File: src/rtl/bp_pkg.sv
// Shared types and helpers for the branch target buffer: counter encodings,
// table entry layout and PC field extraction.
package bp_pkg;

    localparam int unsigned BP_MAX_W     = 64;
    localparam int unsigned BP_MAX_CNT_W = 8;

    localparam logic [1:0] SNT = 2'b00;
    localparam logic [1:0] WNT = 2'b01;
    localparam logic [1:0] WT  = 2'b10;
    localparam logic [1:0] ST  = 2'b11;

    // Fields are sized for the widest supported configuration; bits above the
    // configured widths are always written as zero.
    typedef struct packed {
        logic                      valid;
        logic [BP_MAX_W-1:0]       tag;
        logic [BP_MAX_W-1:0]       target;
        logic [BP_MAX_CNT_W-1:0]   cnt;
    } btb_entry_t;

    function automatic logic [BP_MAX_CNT_W-1:0] cnt_wt(input int unsigned cnt_w);
        return BP_MAX_CNT_W'(1) << (cnt_w - 1);
    endfunction

    function automatic logic [BP_MAX_CNT_W-1:0] cnt_wnt(input int unsigned cnt_w);
        return (BP_MAX_CNT_W'(1) << (cnt_w - 1)) - BP_MAX_CNT_W'(1);
    endfunction

    function automatic logic [BP_MAX_CNT_W-1:0] cnt_next(input logic [BP_MAX_CNT_W-1:0] cnt,
                                                         input logic taken,
                                                         input int unsigned cnt_w);
        logic [BP_MAX_CNT_W-1:0] max_val;
        max_val = (BP_MAX_CNT_W'(1) << cnt_w) - BP_MAX_CNT_W'(1);
        if (taken) return (cnt == max_val) ? cnt : cnt + BP_MAX_CNT_W'(1);
        return (cnt == '0) ? cnt : cnt - BP_MAX_CNT_W'(1);
    endfunction

    function automatic logic [BP_MAX_W-1:0] pc_idx(input logic [BP_MAX_W-1:0] pc,
                                                   input int unsigned idx_w);
        return (pc >> 2) & ((BP_MAX_W'(1) << idx_w) - BP_MAX_W'(1));
    endfunction

    function automatic logic [BP_MAX_W-1:0] pc_tag(input logic [BP_MAX_W-1:0] pc,
                                                   input int unsigned idx_w,
                                                   input int unsigned tag_w);
        return (pc >> (idx_w + 2)) & ((BP_MAX_W'(1) << tag_w) - BP_MAX_W'(1));
    endfunction

endpackage

File: src/rtl/branch_predictor_btb_sat_counter.sv
// Up/down counter that saturates at both ends, with synchronous clear.
module sat_counter #(
    parameter int unsigned WIDTH = 2
) (
    input  logic             clk,
    input  logic             reset,
    input  logic             inc,
    input  logic             dec,
    input  logic             clear,
    output logic [WIDTH-1:0] value
);

    logic [WIDTH-1:0] value_q, value_d;

    always_comb begin
        value_d = value_q;
        if (clear) begin
            value_d = '0;
        end else if (inc && !dec && (value_q != '1)) begin
            value_d = value_q + WIDTH'(1);
        end else if (dec && !inc && (value_q != '0)) begin
            value_d = value_q - WIDTH'(1);
        end
    end

    always_ff @(posedge clk) begin
        if (reset) value_q <= '0;
        else       value_q <= value_d;
    end

    assign value = value_q;

endmodule

File: src/rtl/branch_predictor_btb.sv
// Direct-mapped branch target buffer with per-entry saturating direction
// counters and saturating perf counters for resolved / mispredicted branches.
module branch_predictor_btb
    import bp_pkg::*;
#(
    parameter int unsigned XLEN    = 64,
    parameter int unsigned ENTRIES = 16,
    parameter int unsigned TAG_W   = 12,
    parameter int unsigned CNT_W   = 2,
    parameter int unsigned PERF_W  = 32
) (
    input  logic              clk,
    input  logic              reset,
    input  logic [XLEN-1:0]   lookup_pc,
    output logic              pred_hit,
    output logic              pred_taken,
    output logic [XLEN-1:0]   pred_next_pc,
    input  logic              update_valid,
    input  logic [XLEN-1:0]   update_pc,
    input  logic              update_taken,
    input  logic [XLEN-1:0]   update_target,
    input  logic              update_mispredict,
    output logic [PERF_W-1:0] perf_branches,
    output logic [PERF_W-1:0] perf_mispred
);

    localparam int unsigned IDX_W = $clog2(ENTRIES);

    btb_entry_t table_q [ENTRIES];

    logic [IDX_W-1:0]    lk_idx, up_idx;
    logic [BP_MAX_W-1:0] lk_tag, up_tag;
    logic                up_hit;

    assign lk_idx = IDX_W'(pc_idx(BP_MAX_W'(lookup_pc), IDX_W));
    assign lk_tag = pc_tag(BP_MAX_W'(lookup_pc), IDX_W, TAG_W);
    assign up_idx = IDX_W'(pc_idx(BP_MAX_W'(update_pc), IDX_W));
    assign up_tag = pc_tag(BP_MAX_W'(update_pc), IDX_W, TAG_W);

    // Lookup reads registered state only, so a same-cycle update is not seen.
    always_comb begin
        pred_hit     = table_q[lk_idx].valid && (table_q[lk_idx].tag == lk_tag);
        pred_taken   = pred_hit && table_q[lk_idx].cnt[CNT_W-1];
        pred_next_pc = pred_taken ? table_q[lk_idx].target[XLEN-1:0]
                                  : lookup_pc + XLEN'(4);
    end

    assign up_hit = table_q[up_idx].valid && (table_q[up_idx].tag == up_tag);

    always_ff @(posedge clk) begin
        if (reset) begin
            for (int i = 0; i < int'(ENTRIES); i++) begin
                table_q[i].valid  <= 1'b0;
                table_q[i].tag    <= '0;
                table_q[i].target <= '0;
                table_q[i].cnt    <= cnt_wnt(CNT_W);
            end
        end else if (update_valid) begin
            if (up_hit) begin
                table_q[up_idx].cnt <= cnt_next(table_q[up_idx].cnt, update_taken, CNT_W);
                if (update_taken) table_q[up_idx].target <= BP_MAX_W'(update_target);
            end else if (update_taken) begin
                table_q[up_idx].valid  <= 1'b1;
                table_q[up_idx].tag    <= up_tag;
                table_q[up_idx].target <= BP_MAX_W'(update_target);
                table_q[up_idx].cnt    <= cnt_wt(CNT_W);
            end
        end
    end

    sat_counter #(
        .WIDTH (PERF_W)
    ) u_perf_branches (
        .clk   (clk),
        .reset (reset),
        .inc   (update_valid),
        .dec   (1'b0),
        .clear (1'b0),
        .value (perf_branches)
    );

    sat_counter #(
        .WIDTH (PERF_W)
    ) u_perf_mispred (
        .clk   (clk),
        .reset (reset),
        .inc   (update_valid && update_mispredict),
        .dec   (1'b0),
        .clear (1'b0),
        .value (perf_mispred)
    );

endmodule

File: config.mk
export PLATFORM = ihp-sg13g2
export DESIGN_NAME = branch_predictor_btb
export DESIGN_NICKNAME = d
export VERILOG_FILES = /design/src/rtl/bp_pkg.sv /design/src/rtl/branch_predictor_btb_sat_counter.sv /design/src/rtl/branch_predictor_btb.sv
export SDC_FILE = /design/constraint.sdc
export NUM_CORES = 2
export LEC_CHECK = 0
export BUFFER_PORTS_ARGS = -buffer_cell sg13g2_buf_2
export CORE_ASPECT_RATIO = 1.5
export CORE_UTILIZATION = 40
export CTS_BUF_LIST = sg13g2_buf_16
export CTS_CLUSTER_DIAMETER = 60
export DETAILED_ROUTE_END_ITERATION = 7
export PLACE_DENSITY = 0.68
export SYNTH_ARGS = -nofsm -noshare
export SYNTH_HDL_FRONTEND = slang
export SYNTH_HIERARCHICAL = 1
export SYNTH_SLANG_ARGS = --single-unit
File: constraint.sdc
create_clock -name clk -period 2.9 [get_ports clk]
set_input_delay 0.29 -clock clk [delete_from_list [all_inputs] [get_ports clk]]
set_output_delay 0.29 -clock clk [all_outputs]
set_load 0.005 [all_outputs]
Yosys cells after proc, flatten, opt, wreduce, memory -nomap -nowiden
Memory sizes are Yosys's and may differ from the RTL's.
Index checks and enable logic that the tools add are counted.
- $add $sub $neg: 5
- equality and inequality tests: 5
- mux-type cells: 31
- bitwise gates (word level): 2
- reduce and logical (&&, ||, !) cells: 8
- operator list (operator ; number):
    64-bit by 12-bit equality test with 1-bit output ; 2
    64-bit 2-to-1 mux ; 2
    85-bit 2-to-1 mux ; 1
    85-bit OR reduction ; 1
    32-bit by 1-bit adder with 32-bit output, second input constant ; 2
    64-bit by 3-bit adder with 64-bit output, second input constant ; 1
    8-bit 2-to-1 mux ; 8
    32-bit inequality test, second input constant ; 2
    1-bit 2-to-1 mux ; 18
    8-bit by 1-bit adder with 8-bit output, second input constant ; 1
    8-bit by 2-bit equality test with 1-bit output, second input constant ; 1
    8-bit zero test ; 1
    8-bit by 1-bit subtractor with 8-bit output, second input constant ; 1
    1-bit logical AND ; 6
    4-bit 2-to-1 mux ; 1
    3-bit 2-to-1 mux ; 1
    1-bit bitwise OR ; 2
- bits in registers: 64
- RAM bits: 1360
- output and inout port bits: 130
- memories kept: 1
- memory list (name ; depth ; bits a word ; rd ports ; clocked after memory_dff ; wr ports ; line ; text):
    table_q ; 16 ; 85 ; 2 ; 0 ; 16 ; branch_predictor_btb.sv:29 ; btb_entry_t table_q [ENTRIES];

Logic depth before layout (Yosys ltp)
An unclocked memory read counts as a cell.
- depth after elaboration: 12
- depth in mapped cells: 16
- mapped depth without buffers: 9

Hierarchy
Netlist, hierarchy kept.
- modules (own cells, without submodules) (module ; times used ; cells each ; area each (um^2)):
    branch_predictor_btb ; 1 ; 6999 ; 134327.0
    sat_counter ; 2 ; 342 ; 4688.0

Worst setup path before layout
No wires, ideal clock.
- path kind: input port to output port
- start point: input lookup_pc[2]
- end point: output pred_next_pc[14]
- data arrival time: 1955 ps
- required time: 2610 ps
- setup slack: 655 ps
- stages: 12
- cells stage by stage: buf_8 -> buf_8 -> buf_2 -> mux4_1 -> mux4_1 -> xor2_1 -> nor4_1 -> and4_1 -> nand2_1 -> buf_4 -> buf_4 -> mux2_1
- cells in the longest elaborated chain, start to end: 5
- elaborated cells between the ends (all ways): 6
- classes of those cells: add/sub: 1; eq/ne: 1; mux: 1; reduce/logical: 2; memory: 1
- ends and longest elaborated chain (item ; line ; text):
    start: declaration ; branch_predictor_btb.sv:14 ; input logic [XLEN-1:0] lookup_pc,
    memory 16 x 85 bit * ; - ;
    64-bit by 12-bit equality test with 1-bit output ; branch_predictor_btb.sv:42 ; pred_hit = table_q[lk_idx].valid && (table_q[lk_idx].tag == lk_tag);
    1-bit logical AND * ; branch_predictor_btb.sv:42 ;
    named net pred_hit ; branch_predictor_btb.sv:15 ; output logic pred_hit,
    1-bit logical AND * ; branch_predictor_btb.sv:43 ; pred_taken = pred_hit && table_q[lk_idx].cnt[CNT_W-1];
    64-bit 2-to-1 mux * ; branch_predictor_btb.sv:44 ; pred_next_pc = pred_taken ? table_q[lk_idx].target[XLEN-1:0]
    end: declaration ; branch_predictor_btb.sv:17 ; output logic [XLEN-1:0] pred_next_pc,
Mark *: on every way through the listed nets, which the timed path passes. The rest lies on a longest branch.

Worst setup path in the final report
- start point: input lookup_pc[2]
- end point: output pred_next_pc[49]
- cells in the longest elaborated chain, start to end: 5
- elaborated cells between the ends (all ways): 6
- classes of those cells: add/sub: 1; eq/ne: 1; mux: 1; reduce/logical: 2; memory: 1
- ends and longest elaborated chain (item ; line):
    memory 16 x 85 bit ; -
    64-bit by 12-bit equality test with 1-bit output ; branch_predictor_btb.sv:42
    1-bit logical AND ; branch_predictor_btb.sv:42
    1-bit logical AND ; branch_predictor_btb.sv:43
    64-bit 2-to-1 mux * ; branch_predictor_btb.sv:44
Every way passes the cells marked *; elsewhere a longest branch is shown, timed or not.

==> results.json <==
{
  "run_status": "finished clean",
  "wire_length_of_the_first_global_routing_pass_um": 478000,
  "worstSetupPathType": "in2out",
  "remaining_routing_drc_violations": 0,
  "reg2reg_setup_slack_ns": 0.63,
  "worst_skew_pair.late_latency_ns": 0.41,
  "power_per_cell_area_nw_per_um2": 297,
  "iteration_0_drc_markers": 3676,
  "port_buffers": 278,
  "route.vias.total": 62057,
  "clkSinkCount": 1424,
  "timing.reg2reg.worst_path_depth": 10,
  "rr_startpoint": "table_q[10][79]",
  "grt.total_usage_pct": 9.99,
  "path_cells": "buf_2, buf_8, buf_2, buf_2, buf_1, buf_2, buf_1, mux4_1, mux4_1, mux2_1, buf_2",
  "synth-main-ff-cell": "dfrbpq_1",
  "rsz0062_at_grt": "yes",
  "post_synth_main_area_contributors": "dfrbpq_1 (49%), mux4_1 (13%), o21ai_1 (7.0%)",
  "synthTopCellsByCount": "dfrbpq_1 (1424), nand2_1 (1149), o21ai_1 (1103)",
  "drt-total-wl_um": 323000,
  "drv_fanout": 0,
  "tritoncts": "done",
  "die_h_um": 769,
  "worst_case_clock_skew_ns": 0.0161,
  "worstPathMaxFanout": 8,
  "syn_to_final_growth_pct": 19.5,
  "cell_with_the_most_instances_after_synthesis": "dfrbpq_1",
  "p_leak_nw": 12600,
  "num_io_pins": 327,
  "worst_path_dominant_cell_family": "buffers and inverters",
  "route.detailed.vias_per_inst": 6.17,
  "root_buffer": "buf_16",
  "critPathLaunchType": "input pin",
  "fin_crit_ns": 2.81,
  "synthesis.yosys.warnings": 5,
  "worst_setup_margin_ns": 0.0923,
  "synthesis.instances": 7683,
  "timing.rr.end": "table_q[12][3]",
  "transition_time_of_the_tightest_slew_check_pin_ns": 1.01,
  "timing.max_slew.rel_slack_pct": 59.8,
  "max-cap-violations": 0,
  "initial_core_util_pct": 40.3,
  "yosysSeqAreaShare_pct": 48.5,
  "yosys.cell_types.count": 39,
  "cts-htree-levels": 5,
  "finish.net_count": 10227,
  "nWellTaps": 0,
  "yosys.area.top_type_share_pct": 48.5,
  "synthesis.area_per_instance_um2": 18.7,
  "crit_path_max_incr_delay_ns": 0.35,
  "netlist.top_cell.by_area": "dfrbpq_1",
  "synth_seq_cells": 1424,
  "antenna_found_initial": 13,
  "setup_tns_ns": 0,
  "drv_slew": 0,
  "critPathRequiredTime_ns": 2.61,
  "path_buf_inv": 8,
  "worst_ep_arrival_time_ns": 2.52,
  "layout-drive-gt1-share_pct": 9.02,
  "hpwl_after_detailed_placement_um": 249000,
  "dp_slack_ns": -0.0159,
  "die_width_um": 524,
  "syn_area_um2": 144000,
  "avgRoutedWirePerCell_um": 32.1,
  "max_freq_mhz": 356,
  "floorplan.core_area_um2": 357000,
  "rows": 193,
  "gpl.final_weighted_congestion": 0.494,
  "number_of_global_route_vias_before_repair": 62437,
  "report.final.setup_viol": 0,
  "peakVddDrop_mv": 17.6,
  "globalRoute.totalOverflow": 0,
  "holdPathEnd": "table_q[13][10]",
  "hold_path_stages": 3,
  "grt_max_degree": 23,
  "crit_path_end_kind": "output pin",
  "crit_top_cell": "buf_2",
  "min_path_type": "in2reg",
  "crit_path_top_delay_cell": "buf_1",
  "floorplan.die_area_um2": 403000,
  "cts.reportedPaths.clkPinSlew_ns": 0.02,
  "timing.final.crit_share_pct": 96.8,
  "antenna_violating_nets_post_route": 0,
  "worst_hold_startpoint": "update_target[2]",
  "drt_first_pass_iters": 5,
  "clock_tree.buffer_depth": 4,
  "inserted_clock_buffers": 230,
  "hold_viol": 0
}
[area by class of cell]
| class | instances | area, µm² |
|---|---|---|
| fillers | 19978 | 185000 |
| flip-flops and latches | 1424 | 69800 |
| multi-input cells | 5333 | 65400 |
| repair buffers | 1552 | 14800 |
| clock buffers | 240 | 10900 |
| tie cells | 1432 | 10400 |
| inverters | 57 | 316 |
| clock inverters | 23 | 180 |
| diodes | 2 | 10.9 |
[worst reg2reg max path: stages (launching register included)]
cell      delay (ns)
dfrbpq_1        0.20
mux2_1          0.17
nor4_1          0.06
or4_1           0.19
or4_1           0.22
a221oi_1        0.36
nand3_1         0.17
buf_4           0.14
nor3_1          0.22
buf_1           0.22
mux2_1          0.20
[worst max-delay path by stage]
stage                          from                to  slack [ns]  depth (start not counted)
floorplan              lookup_pc[2]  pred_next_pc[14]        0.66                         12
global placement       lookup_pc[2]  pred_next_pc[53]     -0.0006                         11
detailed placement     lookup_pc[2]  pred_next_pc[53]       -0.02                         11
CTS                  table_q[3][76]  pred_next_pc[62]        0.02                         12
global route        table_q[10][73]   pred_next_pc[3]       -0.06                         12
finish                 lookup_pc[2]  pred_next_pc[49]        0.09                         11
[metrics by stage]
| step | instance area (µm²) | power (mW) | utilization [%] | hold slack [ns] | instances |
|---|---|---|---|---|---|
| 6_report | 172000 | 51.0 | 48.1 | 0.149 | 10063 |
| 5_1_grt | 172000 | 52.2 | 48.1 | 0.0246 | 10061 |
| 4_1_cts | 172000 | 50.8 | 48.1 | 0.000451 | 10058 |
| 3_5_place_dp | 159000 | 32.5 | 44.7 | 0.289 | 9733 |
| 3_3_place_gp | 159000 | 32.5 | 44.7 | 0.287 | 9732 |
| 2_1_floorplan | 154000 | 31.4 | - | 0.272 | 9111 |
[layer usage]
metal   wire length, µm  part of all wire, %  track usage [%]
Metal2           177000                   55             25.6
Metal3           131000                   41             14.8
Metal4            14800                  4.6            0.432
Metal5              659                 0.20                0
[sequential cells by signal, indices dropped and copies added, names as in the netlist]
register               count
u_perf_mispred/value      32
table_q                 1360
u_perf_branches/value     32
[repair_timing]
| action | in CTS | in global routing |
|---|---|---|
| resized for setup | 3 | 24 |
| setup buffers | 1 | 2 |
| endpoints found under the setup margin | 62 | 61 |
| endpoints found under the hold margin | 158 | 1 |
| hold buffers | 61 | 1 |
| pin swaps | 3 | 0 |
[cell families (layout without fill, tap and decap cells)]
family                    Yosys count  in the layout  share of synthesized area, %
muxes                             912            912                          18.1
AOI/OAI and AO/OA                1210           1210                          7.75
and+or+nand+nor                  3067           3067                          18.2
buffers and inverters             922           1872                          5.94
xor gates and xnor gates          144            144                          1.45
other                               4           1434                        0.0202
DFF                              1424           1424                          48.5
[where the power goes]
group          total [mW]  switching (mW)  internal, mW
Sequential           27.3           0.260          27.0
Combinational        5.29            2.78          2.51
Clock                18.4            6.34          12.1
Total                51.0            9.38          41.6
[cells in the final DEF, fill, tap and decap left out, drive strengths merged, types with 32 or more instances in the layout]
cell | synthesis | routed
dfrbpq | 1424 | 1424
xor2 | 45 | 45
nand2 | 1159 | 1159
and2 | 122 | 122
nor2 | 156 | 156
nand2b | 1039 | 1039
a21oi | 54 | 54
or2 | 35 | 35
inv | 57 | 80
mux4 | 473 | 473
nor2b | 238 | 238
nand3 | 71 | 71
nor3 | 63 | 63
xnor2 | 99 | 99
nand4 | 53 | 53
tiehi | 3 | 1424
buf | 865 | 1730
mux2 | 439 | 439
a22oi | 32 | 32
nor4 | 45 | 45
dlygate4sd3 | 0 | 62
o21ai | 1103 | 1103
Power figures use the tool's default switching activity.
